### src/rtl/calc_display_pkg.sv
// Shared types and constants for the calculator 7-segment display driver.
package calc_display_pkg;

    typedef enum logic [2:0] {
        ST_IDLE   = 3'd0,
        ST_CONV   = 3'd1,
        ST_SHOW_H = 3'd2,
        ST_SHOW_T = 3'd3,
        ST_SHOW_O = 3'd4,
        ST_GAP    = 3'd5
    } disp_state_t;

    // Segment patterns, a..g on bits 0..6, active high
    localparam logic [6:0] SEG_0     = 7'h3F;
    localparam logic [6:0] SEG_1     = 7'h06;
    localparam logic [6:0] SEG_2     = 7'h5B;
    localparam logic [6:0] SEG_3     = 7'h4F;
    localparam logic [6:0] SEG_4     = 7'h66;
    localparam logic [6:0] SEG_5     = 7'h6D;
    localparam logic [6:0] SEG_6     = 7'h7D;
    localparam logic [6:0] SEG_7     = 7'h07;
    localparam logic [6:0] SEG_8     = 7'h7F;
    localparam logic [6:0] SEG_9     = 7'h6F;
    localparam logic [6:0] SEG_BLANK = 7'h00;

    localparam int BCD_ITERS = 8;

endpackage

### src/rtl/calc_display_driver_seg7_decoder.sv
// BCD digit to 7-segment pattern; non-decimal nibbles render blank.
module seg7_decoder
    import calc_display_pkg::*;
(
    input  logic [3:0] digit,
    output logic [6:0] seg
);

    // Digit lookup
    always_comb begin
        seg = SEG_BLANK;
        case (digit)
            4'd0:    seg = SEG_0;
            4'd1:    seg = SEG_1;
            4'd2:    seg = SEG_2;
            4'd3:    seg = SEG_3;
            4'd4:    seg = SEG_4;
            4'd5:    seg = SEG_5;
            4'd6:    seg = SEG_6;
            4'd7:    seg = SEG_7;
            4'd8:    seg = SEG_8;
            4'd9:    seg = SEG_9;
            default: seg = SEG_BLANK;
        endcase
    end

endmodule

### src/rtl/calc_display_driver.sv
// Shows an 8-bit value in decimal on one 7-segment digit, cycling H/T/O/gap.
// Optional macro CALC_DISP_ZERO_SUPPRESS_EN skips leading-zero digits.
module calc_display_driver
    import calc_display_pkg::*;
#(
    parameter int DWELL_CYCLES = 10_000_000
) (
    input  logic       clk,
    input  logic       rst_n,
    input  logic       ena,
    input  logic [7:0] value,
    input  logic       load,
    output logic [6:0] seg,
    output logic       dp,
    output logic       busy
);

    localparam int              DW         = (DWELL_CYCLES > 1) ? $clog2(DWELL_CYCLES) : 1;
    localparam logic [DW-1:0]   DWELL_LAST = DW'(DWELL_CYCLES - 1);
    localparam logic [2:0]      ITER_LAST  = 3'(BCD_ITERS - 1);

    disp_state_t   state_q, state_d;
    logic [7:0]    shift_q, shift_d;
    logic [9:0]    bcd_q, bcd_d;
    logic [2:0]    iter_q, iter_d;
    logic [DW-1:0] dwell_q, dwell_d;
    logic [6:0]    seg_q, seg_d;
    logic          dp_q, dp_d;
    logic          busy_q, busy_d;

    logic [3:0]    tens_adj_s, ones_adj_s;
    logic [3:0]    digit_s;
    logic          show_s;
    logic [6:0]    dec_seg_s;

    // First digit of the display loop; leading zeros are skipped when suppression is on
    function automatic disp_state_t first_state(input logic [9:0] b);
`ifdef CALC_DISP_ZERO_SUPPRESS_EN
        if (b[9:8] != 2'd0) begin
            return ST_SHOW_H;
        end else if (b[7:4] != 4'd0) begin
            return ST_SHOW_T;
        end else begin
            return ST_SHOW_O;
        end
`else
        if (b[9:8] != 2'd0) begin
            return ST_SHOW_H;
        end else begin
            return ST_SHOW_H;
        end
`endif
    endfunction

    // Double-dabble add-3 correction; hundreds never exceeds 2 so needs none
    always_comb begin
        if (bcd_q[3:0] >= 4'd5) begin
            ones_adj_s = bcd_q[3:0] + 4'd3;
        end else begin
            ones_adj_s = bcd_q[3:0];
        end
        if (bcd_q[7:4] >= 4'd5) begin
            tens_adj_s = bcd_q[7:4] + 4'd3;
        end else begin
            tens_adj_s = bcd_q[7:4];
        end
    end

    // Next-state and datapath
    always_comb begin
        state_d = state_q;
        shift_d = shift_q;
        bcd_d   = bcd_q;
        iter_d  = iter_q;
        dwell_d = dwell_q;
        if (!ena) begin
            state_d = state_q;
        end else if (load) begin
            shift_d = value;
            bcd_d   = 10'd0;
            iter_d  = 3'd0;
            dwell_d = '0;
            state_d = ST_CONV;
        end else begin
            case (state_q)
                ST_IDLE: begin
                    state_d = ST_IDLE;
                end
                ST_CONV: begin
                    shift_d = {shift_q[6:0], 1'b0};
                    bcd_d   = {bcd_q[8], tens_adj_s, ones_adj_s, shift_q[7]};
                    if (iter_q == ITER_LAST) begin
                        iter_d  = 3'd0;
                        dwell_d = '0;
                        state_d = first_state(bcd_d);
                    end else begin
                        iter_d  = iter_q + 3'd1;
                    end
                end
                ST_SHOW_H, ST_SHOW_T, ST_SHOW_O, ST_GAP: begin
                    if (dwell_q == DWELL_LAST) begin
                        dwell_d = '0;
                        case (state_q)
                            ST_SHOW_H: state_d = ST_SHOW_T;
                            ST_SHOW_T: state_d = ST_SHOW_O;
                            ST_SHOW_O: state_d = ST_GAP;
                            default:   state_d = first_state(bcd_q);
                        endcase
                    end else begin
                        dwell_d = dwell_q + 1'b1;
                    end
                end
                default: begin
                    state_d = ST_IDLE;
                end
            endcase
        end
    end

    // Digit selection uses next-state values so outputs register in step with the FSM
    always_comb begin
        digit_s = 4'd0;
        show_s  = 1'b0;
        case (state_d)
            ST_SHOW_H: begin
                digit_s = {2'b00, bcd_d[9:8]};
                show_s  = 1'b1;
            end
            ST_SHOW_T: begin
                digit_s = bcd_d[7:4];
                show_s  = 1'b1;
            end
            ST_SHOW_O: begin
                digit_s = bcd_d[3:0];
                show_s  = 1'b1;
            end
            default: begin
                digit_s = 4'd0;
                show_s  = 1'b0;
            end
        endcase
    end

    seg7_decoder u_dec (
        .digit (digit_s),
        .seg   (dec_seg_s)
    );

    // Output register next values
    always_comb begin
        seg_d  = seg_q;
        dp_d   = dp_q;
        busy_d = busy_q;
        if (ena) begin
            seg_d  = show_s ? dec_seg_s : SEG_BLANK;
            dp_d   = (state_d == ST_SHOW_O);
            busy_d = (state_d == ST_CONV);
        end else begin
            seg_d  = seg_q;
        end
    end

    // State, datapath and output registers
    always_ff @(posedge clk or negedge rst_n) begin
        if (!rst_n) begin
            state_q <= ST_IDLE;
            shift_q <= 8'd0;
            bcd_q   <= 10'd0;
            iter_q  <= 3'd0;
            dwell_q <= '0;
            seg_q   <= SEG_BLANK;
            dp_q    <= 1'b0;
            busy_q  <= 1'b0;
        end else begin
            state_q <= state_d;
            shift_q <= shift_d;
            bcd_q   <= bcd_d;
            iter_q  <= iter_d;
            dwell_q <= dwell_d;
            seg_q   <= seg_d;
            dp_q    <= dp_d;
            busy_q  <= busy_d;
        end
    end

    assign seg  = seg_q;
    assign dp   = dp_q;
    assign busy = busy_q;

endmodule

### config.mk
export PLATFORM = asap7
export DESIGN_NAME = calc_display_driver
export DESIGN_NICKNAME = d
export VERILOG_FILES = /design/src/rtl/calc_display_pkg.sv /design/src/rtl/calc_display_driver_seg7_decoder.sv /design/src/rtl/calc_display_driver.sv
export SDC_FILE = /design/constraint.sdc
export NUM_CORES = 1
export LEC_CHECK = 0
export ABC_AREA = 1
export BUFFER_PORTS_ARGS = -buffer_cell BUFx2_ASAP7_75t_R
export CAP_MARGIN = 20
export CORE_ASPECT_RATIO = 1.75
export CORE_MARGIN = 1.5
export CORE_UTILIZATION = 30
export CORNER = BC
export DETAILED_ROUTE_END_ITERATION = 8
export SYNTH_ARGS = -nofsm -noshare
export SYNTH_HDL_FRONTEND = slang
export SYNTH_SLANG_ARGS = --single-unit
### constraint.sdc
# times in ps, capacitances in fF
create_clock -name clk -period 350 [get_ports clk]
set_clock_uncertainty 20 [all_clocks]
set_input_delay 70 -clock clk [delete_from_list [all_inputs] [get_ports clk]]
set_output_delay 70 -clock clk [all_outputs]
set_load 3 [all_outputs]
; Word level (Yosys, flattened, before mapping)
; Memories as Yosys holds them, arrays and structs flattened.
; Index checks and enable logic that the tools add are counted.
; W data, S select, Z words.
[classes]
addsub = 4
magnitude_cmp = 2
eq_ne = 12
mux = 23
n_reduce_logical = 6
[ops]
columns = cell, n
row1 = $mux W24, 3
row2 = $pmux W24 S2, 1
row3 = $mux W10, 3
row4 = $add A24 B1 Y24 const B, 1
row5 = $eq A24 B24 Y1 const B, 1
row6 = $mux W3, 7
row7 = $mux W8, 2
row8 = $eq A3 B2 Y1 const B, 4
row9 = $eq A3 B3 Y1 const B, 4
row10 = $pmux W4 S3, 1
row11 = $pmux W3 S3, 1
row12 = $add A4 B2 Y4 const B, 2
row13 = $ge A4 B3 Y1 const B, 2
row14 = $mux W4, 2
row15 = $mux W7, 1
row16 = $eq A3 B1 Y1 const B, 2
row17 = $pmux W3 S2, 1
row18 = $reduce_or A4 Y1, 1
row19 = $add A3 B1 Y3 const B, 1
row20 = $ne A3 B3 Y1 const B, 1
row21 = $reduce_and A3 Y1, 1
row22 = $reduce_bool A3 Y1, 1
row23 = $reduce_or A3 Y1, 1
row24 = $reduce_and A2 Y1, 1
row25 = 2 further kinds, 2
[totals]
ff_bits = 57
rom_bits = 112
in_bits = 12
out_inout_bits = 9
wordCells = 56
memories = 1
[memory_table]
columns = memory, depth, word_bits, rd, rd_ports_with_merged_regs, write_ports, line
row1 = (name not given), 16, 7, 1, 0, 0, calc_display_driver_seg7_decoder.sv:12  ; case (digit)

; Logic depth before layout (Yosys ltp)
; Gate-level depths: netlist of the first run.
[logic_depth]
depth_word = 10
mapped_depth = 17
ltp_nobuf = 17

; Hierarchy
; From an unflattened synthesis of the first run, not the netlist that was laid out.
[unflattened]
hier_cells = 423
area_unflattened_um2 = 55.739
[modules_own_cells]
columns = module, instances, cells_per_inst, area_per_inst_um2, seq_area_each_um2
row1 = calc_display_driver, 1, 397, 52.940, 21.608
row2 = seg7_decoder, 1, 26, 2.799, 0.000

; Worst setup path before layout of the first run
; No wires, ideal clock.
[synth_path]
kind = flip-flop to flip-flop
start = register state_q[0]
end = register dwell_q[17]
arrival_time_ps = 286.3
required_time_ps = 315.2
setup_slack_ps = 28.9
path_stages_with_launch = 14
path_buffers = 1
cell_sequence = DFFASRHQNx1 > INVx3 > AND3x1 > BUFx3 > NOR2x1 > AO21x1 > NOR2x1 > AND3x1 > AND3x1 > AND3x1 > AND3x1 > AO21x1 > NAND2x1 > NOR2x1
[synth_via]
elab_chain_cells = 4
word_cells_on_any_way = 11
classes_between = 6 x eq/ne / 2 x mux / 3 x reduce/logical
[synth_lines]
columns = element, line
row1 = "start, declared", calc_display_driver.sv:22  ; disp_state_t state_q, state_d;
row2 = "start signal, assigned", calc_display_driver.sv:175  ; state_q <= state_d;
row3 = $eq A3 B2 Y1 or $eq A3 B3 Y1 (tied branches), calc_display_driver.sv:85  ; case (state_q)
row4 = $reduce_or A4 Y1, calc_display_driver.sv:85
row5 = $pmux W24 S2 or $reduce_bool A3 Y1 (tied branches), -
row6 = $mux W24 or $reduce_and A3 Y1 (tied branches), -
row7 = "end signal, assigned", calc_display_driver.sv:179  ; dwell_q <= dwell_d;
row8 = "end, declared", calc_display_driver.sv:26  ; logic [DW-1:0] dwell_q, dwell_d;
; Parallel ways exist; a longest one is shown, timed or not.
; A chain may end at the register's enable or synchronous reset.

; Final worst setup path of the first run
[layout_path]
start = register dwell_q[15]
end = register seg_q[3] (netlist: seg[3])
[layout_via]
elab_chain_cells = 9
word_cells_on_any_way = 13
classes_between = 4 x eq/ne / 7 x mux / 1 x reduce/logical / 1 x memory
[layout_lines]
columns = element, line
row1 = $eq A24 B24 Y1 (*), calc_display_driver.sv:101  ; if (dwell_q == DWELL_LAST) begin
row2 = $mux W3 (*), calc_display_driver.sv:101
row3 = $pmux W3 S2 (*), calc_display_driver.sv:85
row4 = $mux W3 (*), calc_display_driver.sv:78  ; end else if (load) begin
row5 = $mux W3 (*), calc_display_driver.sv:76  ; if (!ena) begin
row6 = named net state_d[2], calc_display_driver.sv:22
row7 = $eq A3 B3 Y1 or $eq A3 B2 Y1 (tied branches), calc_display_driver.sv:124  ; case (state_d)
row8 = $pmux W4 S3 or $reduce_or A3 Y1 (tied branches), -
row9 = $mem_v2 Z16 W7 or $mux W1 (tied branches), -
row10 = $mux W7 (*), calc_display_driver.sv:155  ; seg_d = show_s ? dec_seg_s : SEG_BLANK;
row11 = "end signal, assigned", calc_display_driver.sv:180  ; seg_q <= seg_d;
row12 = "end, declared", calc_display_driver.sv:27  ; logic [6:0] seg_q, seg_d;
; Mark *: on every way through the listed nets, which the timed path passes. The rest lies on a longest branch.

==> Implementation_results.wiki, run 1 <==
{| class="wikitable"
! Metric !! Value
|-
| Crit Path Category || register to register
|-
| NumNets Final || 531
|-
| HPWL after detailed placement || 842 um
|-
| Sequential share of power || 37.6%
|-
| Gates resized, CTS repair || 0
|-
| Count of cell types in the netlist || 40
|-
| PortBufs || 20
|-
| Layout overhead on the synthesized area || 16.8%
|-
| Fill cell instance count of the final layout || 891
|-
| Power density of the placed cells || 8980 nW/um^2
|-
| Average footprint of a synthesized cell || 0.131 um^2
|-
| Worst hold slack across all endpoints || 17.3 ps
|-
| Commonest non-fill, non-tap cell in the layout || INVx1
|-
| Worst-skew pair later-pin latency || 47 ps
|-
| Clock Tree Root || BUFx4
|-
| NetSw || 0.000227 W
|-
| Drc violations || 0
|-
| Clock transition at path regs || 16 ps
|-
| Final Non-Filler Cells || 655
|-
| Final global-route overflow total || 0
|-
| M2 WL || 336 um
|-
| Area of combinational cells with multiple inputs || 29.7 um^2
|-
| Dpl cells || 638
|-
| DRT Pass-1 Iters || 4
|-
| Mapped cell area || 56.5 um^2
|-
| Total detailed-routing wirelength || 1060 um
|-
| Post-synthesis cell count || 433
|-
| Unrepaired setup endpoints after global routing || no
|-
| Effective utilization at floorplan || 30.8%
|-
| Maximum fanout along the worst path || 6
|-
| Via count || 3774
|-
| Share of flip-flops with an asynchronous set or reset || 100%
|-
| Number of buffers inserted during clock tree synthesis || 9
|-
| Share of total power in the clock network || 32.6%
|-
| Vias in the first global route || 3776
|-
| Run status || complete, no violations
|-
| Y dimension of the die || 21.2 um
|-
| Slew Limit Headroom || 63.0%
|-
| Antenna Cells || 0
|-
| Clock tree from TritonCTS || built
|-
| Proportion of layout cells with a drive suffix above 1 || 23.3%
|-
| Worst Path Arrival || 345 ps
|-
| Core Box Area || 184 um^2
|-
| Total area of sequential cells || 21.6 um^2
|-
| Least-Margin Pin Slew || 118 ps
|-
| Largest net degree at the start of global routing || 33
|-
| Peak clock frequency supported by timing || 3.01 GHz
|-
| IO Pins || 21
|-
| H-tree level count || 3
|-
| Part of the power in combinational logic || 29.9%
|-
| DR WL M3 || 646 um
|-
| Final RePlAce weighted congestion || 0.540
|-
| Period minus WS final || 332 ps
|-
| Total track usage || 4.79%
|-
| First DRT Iteration DRCs || 75
|-
| Sinks on Clock Net || 57
|-
| Endpoint kind of the worst setup timing path || register
|-
| Data required time of the worst path || 363 ps
|-
| Predominant post-synthesis flop cell || DFFASRHQNx1
|-
| First-pass GRT wire length || 1770 um
|-
| IR Drop Worst-Case VDD || 2.71 mV
|-
| Hold violation total from the final report || 0
|-
| Final setup vio count || 0
|-
| Period utilisation layout || 94.8%
|-
| DR WL/cell || 1.62 um
|-
| Max-capacitance violation count || 0
|-
| Class of the tightest hold or removal check || primary input to async pin
|-
| Static power due to leakage || 32.0 nW
|-
| Internal Pwr Total || 0.000366 W
|-
| Share of the yosys chip area belonging to registers || 38.2%
|-
| CTS max path bufs || 2
|-
| Switch share || 38.3%
|-
| Antenna Nets Post-Route || 0
|-
| Std-Cell Rows || 66
|-
| Flip-flop and latch count after synthesis || 57
|-
| Avg Vias per Cell || 5.76
|-
| Commonest cells after routing, fill and taps aside || INVx1, DFFASRHQNx1, TIEHIx1
|-
| Number of slew-limit violations in the final report || 0
|-
| Startpoint kind of the worst setup timing path || register
|-
| Setup slack of the most critical reg-to-reg path || 18 ps
|-
| M4 wire len || 52 um
|-
| Chip Width || 13.4 um
|-
| Area enclosed by the die boundary || 283 um^2
|-
| Total number of yosys warnings || 1
|-
| Fin Setup TNS || 0 ps
|-
| Tot Pwr || 0.000593 W
|}
[metrics by stage]
step	instance area (um^2)	worst slack [ps]	utilization [%]
final	66.0	18.1	35.9
after global routing	66.0	4.32	35.9
after CTS	65.9	12.1	35.8
after detailed placement	64.3	16.1	35.0
after global placement	64.3	17.3	35.0
after floorplan	59.0	28.9	-
[worst paths after layout]
| kind | start | to | cells past startpoint |
|---|---|---|---|
| worst max-delay path | dwell_q[15]$_DFFE_PN0P_ | seg[3]$_DFFE_PN0P_ | 17 |
| worst min-delay path | rst_n | dwell_q[14]$_DFFE_PN0P_ | 1 |
| worst max register to register | dwell_q[15]$_DFFE_PN0P_ | seg[3]$_DFFE_PN0P_ | 17 |
| worst min register to register | seg[2]$_DFFE_PN0P_ | seg[2]$_DFFE_PN0P_ | 1 |
| max in group asynchronous | rst_n | bcd_q[8]$_DFF_PN0_ | 2 |
| min in group clk | seg[2]$_DFFE_PN0P_ | seg[2]$_DFFE_PN0P_ | 1 |
[critical path: stages, from the launching register on]
cell,delay (ps)
DFFASRHQNx1,59
INVx4,11
NAND2x2,11
NOR2x2,9
NAND2x2,12
NOR2x2,12
NAND3x1,12
NAND2x1,12
OAI21x1,27
NOR2x2,22
AND2x4,21
NAND2x2,8
NAND2x2,13
INVx5,11
NAND2x2,8
AOI21x1,20
OAI21x1,16
NAND2x2,9
[sequential cells by signal (all words and copies together) (netlist names)]
register and flops:
dwell_q 24, dp 1, busy 1, seg 7, iter_q 3, bcd_q 10, state_q 3, shift_q 8
[power by group through the flow]
stage / Combinational [W] / Clock [W] / Sequential [W]
after global routing: 0.000187 / 0.000204 / 0.000225
after detailed placement: 0.000177 / 0 / 0.000227
final: 0.000177 / 0.000193 / 0.000223
after floorplan: 0.000148 / 0 / 0.000226
after CTS: 0.000177 / 0.000197 / 0.000223
after global placement: 0.000176 / 0 / 0.000227
[cell usage after synthesis (2+ instances only)]
cell | count | area (um^2)
AND2x2 | 11 | 0.962
AND3x1 | 27 | 2.36
AND4x1 | 3 | 0.306
AO21x1 | 37 | 3.24
AO21x2 | 2 | 0.204
AO221x1 | 2 | 0.292
AO22x1 | 3 | 0.394
AO22x2 | 3 | 0.437
AO32x1 | 6 | 0.700
AOI211x1 | 3 | 0.525
AOI21x1 | 12 | 1.40
AOI221x1 | 3 | 0.612
BUFx2 | 15 | 1.09
BUFx3 | 2 | 0.175
DFFASRHQNx1 | 57 | 21.6
INVx1 | 74 | 3.24
INVx2 | 6 | 0.350
INVx3 | 2 | 0.146
NAND2x1 | 39 | 3.41
NAND2x2 | 13 | 1.90
NAND3x1 | 11 | 1.76
NAND3x2 | 2 | 0.583
NOR2x1 | 46 | 4.02
NOR2x2 | 10 | 1.46
NOR3x1 | 2 | 0.321
OA211x2 | 2 | 0.233
OA21x2 | 11 | 1.12
OAI21x1 | 12 | 1.40
OAI22x1 | 3 | 0.437
OR3x1 | 2 | 0.175
XOR2x2 | 3 | 0.481
[layer usage]
metal | GRT usage [%] | part of all wire, %
M6 | 0 | 0
M2 | 8.51 | 32
M7 | 0 | 0
M4 | 1.12 | 4.9
M5 | 1.51 | 2.4
M3 | 11.6 | 61
[area by class of cell]
cell class	count	share of cell area, %
tie cells	57	3.78
well taps	132	5.83
multi-input cells	274	45.0
clock inverters	4	0.508
inverters	84	5.94
flip-flops and latches	57	32.7
repair buffers	36	4.33
clock buffers	11	1.92
[kinds of logic (layout without fill, tap and decap cells)]
family          after synthesis  in the layout  synth area share, %
xor+xnor                      4              4                 1.16
simple gates                170            170                 31.7
other cells                   1             57               0.0774
buf+inv                     101            135                 9.18
flops                        57             57                 38.2
compound gates              100            100                 19.7
[repair_timing]
action,in CTS,in global routing
hold buffers,0,0
endpoints found under the setup margin,0,2
setup buffers,0,2
Note: power is estimated with default switching activity, not from simulation.
==> run 2, diff against run 1 <==
--- a/config.mk
+++ b/config.mk
@@ -5,7 +5,6 @@
 export SDC_FILE = /design/constraint.sdc
 export NUM_CORES = 1
 export LEC_CHECK = 0
-export ABC_AREA = 1
 export BUFFER_PORTS_ARGS = -buffer_cell BUFx2_ASAP7_75t_R
 export CAP_MARGIN = 20
 export CORE_ASPECT_RATIO = 1.75
==> Implementation_results.wiki, run 2 <==
{| class="wikitable"
! Metric !! Value
|-
| Chip Width || 12.8 um (-4.0%)
|-
| Hold violation total from the final report || 0 (unchanged)
|-
| Area enclosed by the die boundary || 260 um^2 (-8.2%)
|-
| Antenna Nets Post-Route || 0 (unchanged)
|-
| Proportion of layout cells with a drive suffix above 1 || 35.5% (+12 points)
|-
| Avg Vias per Cell || 5.91 (+2.6%)
|-
| DRT Pass-1 Iters || 3 (-1)
|-
| M4 wire len || 36 um (-31%)
|-
| Cell type with the largest total area after synthesis || DFFASRHQNx1
|-
| Flip-flop and latch count after synthesis || 57 (unchanged)
|-
| Max FFs per register || 24 (unchanged)
|-
| PortBufs || 20 (unchanged)
|-
| Largest net degree at the start of global routing || 58 (+76%)
|-
| Hold-fix buffer count after cts || 0 (unchanged)
|-
| Worst-skew pair later-pin latency || 46 ps (about the same)
|-
| Period utilisation layout || 98.7% (+3.9 points)
|-
| Fill cell instance count of the final layout || 849 (-4.7%)
|-
| Endpoint kind of the worst setup timing path || register
|-
| Clock transition at path regs || 14 ps (-2 ps)
|-
| Total number of yosys warnings || 1 (unchanged)
|-
| Top Registers || dwell_q (24), bcd_q (10), shift_q (8)
|-
| Static power due to leakage || 35.3 nW (+10%)
|-
| Unrepaired setup endpoints after global routing || yes
|-
| Crit Path Category || register to register
|-
| Predominant post-synthesis flop cell || DFFASRHQNx1
|-
| Fin Setup TNS || 0 ps (unchanged)
|-
| Worst Path Arrival || 358 ps (+13 ps)
|-
| Least-Margin Pin Slew || 198 ps (+80.1 ps)
|-
| Most flops, register || dwell_q
|-
| First-pass GRT wire length || 1670 um (-5.6%)
|-
| Synth area leaders || DFFASRHQNx1, NAND2x1, AND3x1
|-
| IR Drop Worst-Case VDD || 2.95 mV (+9.1%)
|-
| Data required time of the worst path || 362 ps (about the same)
|-
| Share of flip-flops with an asynchronous set or reset || 100% (unchanged)
|-
| Final setup vio count || 0 (unchanged)
|-
| CTS max path bufs || 2 (unchanged)
|-
| M2 WL || 328 um (-2.4%)
|-
| DR WL/cell || 1.67 um (+3.2%)
|-
| Count of cell types in the netlist || 38 (-5.0%)
|-
| Slew Limit Headroom || 38.0% (-25 points)
|-
| Power density of the placed cells || 11400 nW/um^2 (+27%)
|-
| Sinks on Clock Net || 57 (unchanged)
|-
| Clock tree from TritonCTS || built
|-
| HPWL after detailed placement || 796 um (-5.6%)
|-
| Average footprint of a synthesized cell || 0.143 um^2 (+9.7%)
|-
| IO Pins || 21 (unchanged)
|-
| NumNets Final || 492 (-7.3%)
|-
| Layout overhead on the synthesized area || 26.2%
|-
| Final global-route overflow total || 0 (unchanged)
|-
| Y dimension of the die || 20.2 um (-4.4%)
|-
| Antenna Cells || 0 (unchanged)
|-
| Max-capacitance violation count || 0 (unchanged)
|-
| Final RePlAce weighted congestion || 0.557 (+3.3%)
|-
| Mapped cell area || 50.9 um^2 (-10%)
|-
| Period minus WS final || 346 ps (+13.7 ps)
|-
| Class of the tightest hold or removal check || register to register
|-
| First DRT Iteration DRCs || 54 (-28%)
|-
| Commonest cells after routing, fill and taps aside || DFFASRHQNx1, TIEHIx1, BUFx3
|-
| Std-Cell Rows || 63 (-4.5%)
|-
| Worst-path cell chain || INVx1, OR4x1, OR5x1, OR5x1, NAND3x2, INVx4, OA211x2, AO32x2, BUFx6f, AOI21x1, AO21x1, AO22x1
|-
| Worst hold slack across all endpoints || 18.4 ps (+1.12 ps)
|-
| Total track usage || 4.90% (+0.11 points)
|-
| Core Box Area || 167 um^2 (-9.0%)
|-
| H-tree level count || 3 (unchanged)
|-
| Cell types with the highest counts after synthesis || DFFASRHQNx1, NAND2x1, INVx1
|-
| Area of combinational cells with multiple inputs || 26.6 um^2 (-10%)
|-
| Drc violations || 0 (unchanged)
|-
| Number of slew-limit violations in the final report || 0 (unchanged)
|-
| Post-synthesis cell count || 355 (-18%)
|-
| Total area of sequential cells || 21.6 um^2 (unchanged)
|-
| Maximum fanout along the worst path || 8 (+2)
|-
| Run status || complete, no violations
|-
| Most used cell, CP || OR5x1
|-
| Effective utilization at floorplan || 30.4% (-0.33 points)
|-
| Startpoint kind of the worst setup timing path || register
|-
| Clock Tree Root || BUFx4
|-
| Share of the yosys chip area belonging to registers || 42.5% (+4.3 points)
|-
| DR WL M3 || 625 um (-3.3%)
|-
| Via count || 3612 (-4.3%)
|-
| Most repeated cell in the gate-level netlist after synthesis || DFFASRHQNx1
|-
| Standard cell with the maximum stage delay on the critical path || DFFASRHQNx1
|-
| CP max stage delay || 44 ps (-15 ps)
|-
| Peak clock frequency supported by timing || 2.89 GHz (-4.0%)
|-
| Total detailed-routing wirelength || 1020 um (-3.8%)
|-
| Share of the synthesized area in the top cell type || 42.5% (+4.3 points)
|-
| Vias in the first global route || 3611 (-4.4%)
|-
| Number of buffers inserted during clock tree synthesis || 9 (unchanged)
|}
run 2: cell types whose count changed in the layout (fill, tap and decap cells not counted), moves of 8 or more:
cell     before  now
AND2x2       11   20
AO21x1       37   21
BUFx3        16   50
INVx1        74   30
NAND2x2      13    0
NAND3x1      11    1
NOR2x1       46    8
NOR2x2       10    1
OA211x2       2   14
OR2x2         1   11
OR3x1         2   17
OR4x1         0    8
run 2: layout make-up:
cell class              instances  area share, %
tie cells                      57           3.88
clock inverters                 1          0.114
multi-input cells             248           41.5
clock buffers                  15           2.77
well taps                     126           5.72
flip-flops and latches         57           33.7
repair buffers                 74           9.99
inverters                      33           2.36
run 2: layer usage:
metal	vias up	part of all wire, %	GRT usage, %
M7	-	0	0
M5	0	2.8	1.64
M4	32	3.5	1.12
M6	0	0	0
M2	2048	32	8.37
M3	89	61	12.2
M1	1443	-	-
run 2: final timing paths:
path	depth (start not counted)	slack, ps	to	start
setup / recovery	12	4	seg[1]$_DFFE_PN0P_	dwell_q[7]$_DFFE_PN0P_
hold / removal	1	18	shift_q[1]$_DFFE_PN0P_	shift_q[1]$_DFFE_PN0P_
setup reg to reg	12	4	seg[1]$_DFFE_PN0P_	dwell_q[7]$_DFFE_PN0P_
hold reg to reg	1	18	shift_q[1]$_DFFE_PN0P_	shift_q[1]$_DFFE_PN0P_
max in group asynchronous	1	229	shift_q[4]$_DFFE_PN0P_	rst_n
min in group asynchronous	1	43	dwell_q[2]$_DFFE_PN0P_	rst_n
run 2: report_power, final:
part,total [W],switching (W),internal [W]
clock,0.000213,0.0000888,0.000124
combinational,0.000257,0.000132,0.000125
sequential,0.000264,0.0000414,0.000222
total,0.000734,0.000262,0.000472
run 2: cells by family after synthesis:
kind of cell           count (synthesis)  share of synthesized area [%]
XOR/XNOR                              13                           4.16
flip-flops                            57                           42.5
buffers and inverters                 49                           5.27
AO/OA/AOI/OAI                         86                           20.1
other                                  1                         0.0860
AND/OR/NAND/NOR                      149                           27.9
run 2: what timing repair did:
action | 4_1_cts | 5_1_grt
setup buffers | 0 | 3
resized for setup | 1 | 4
setup endpoints to repair | 2 | 9
pin swaps | 1 | 14
run 2: metrics by stage:
step / worst slack (ps) / power (W) / instances / utilization [%] / instance area (um^2)
detailed placement: -8.05 / 0.000523 / 592 / 37.0 / 61.9
CTS: 1.48 / 0.000736 / 608 / 38.1 / 63.8
finish: 4.41 / 0.000734 / 611 / 38.4 / 64.2
global route: -3.05 / 0.000760 / 611 / 38.4 / 64.2
floorplan: -10.8 / 0.000464 / 411 / - / 53.4
global placement: -8.34 / 0.000520 / 592 / 37.0 / 61.9
run 2: critical path, delay by kind of cell (launching register included):
kind / cells / cell delay (ps)
AND/OR/NAND/NOR: 4 / 123
buffers and inverters: 3 / 37
AO/OA/AOI/OAI: 5 / 104
flip-flops: 1 / 44
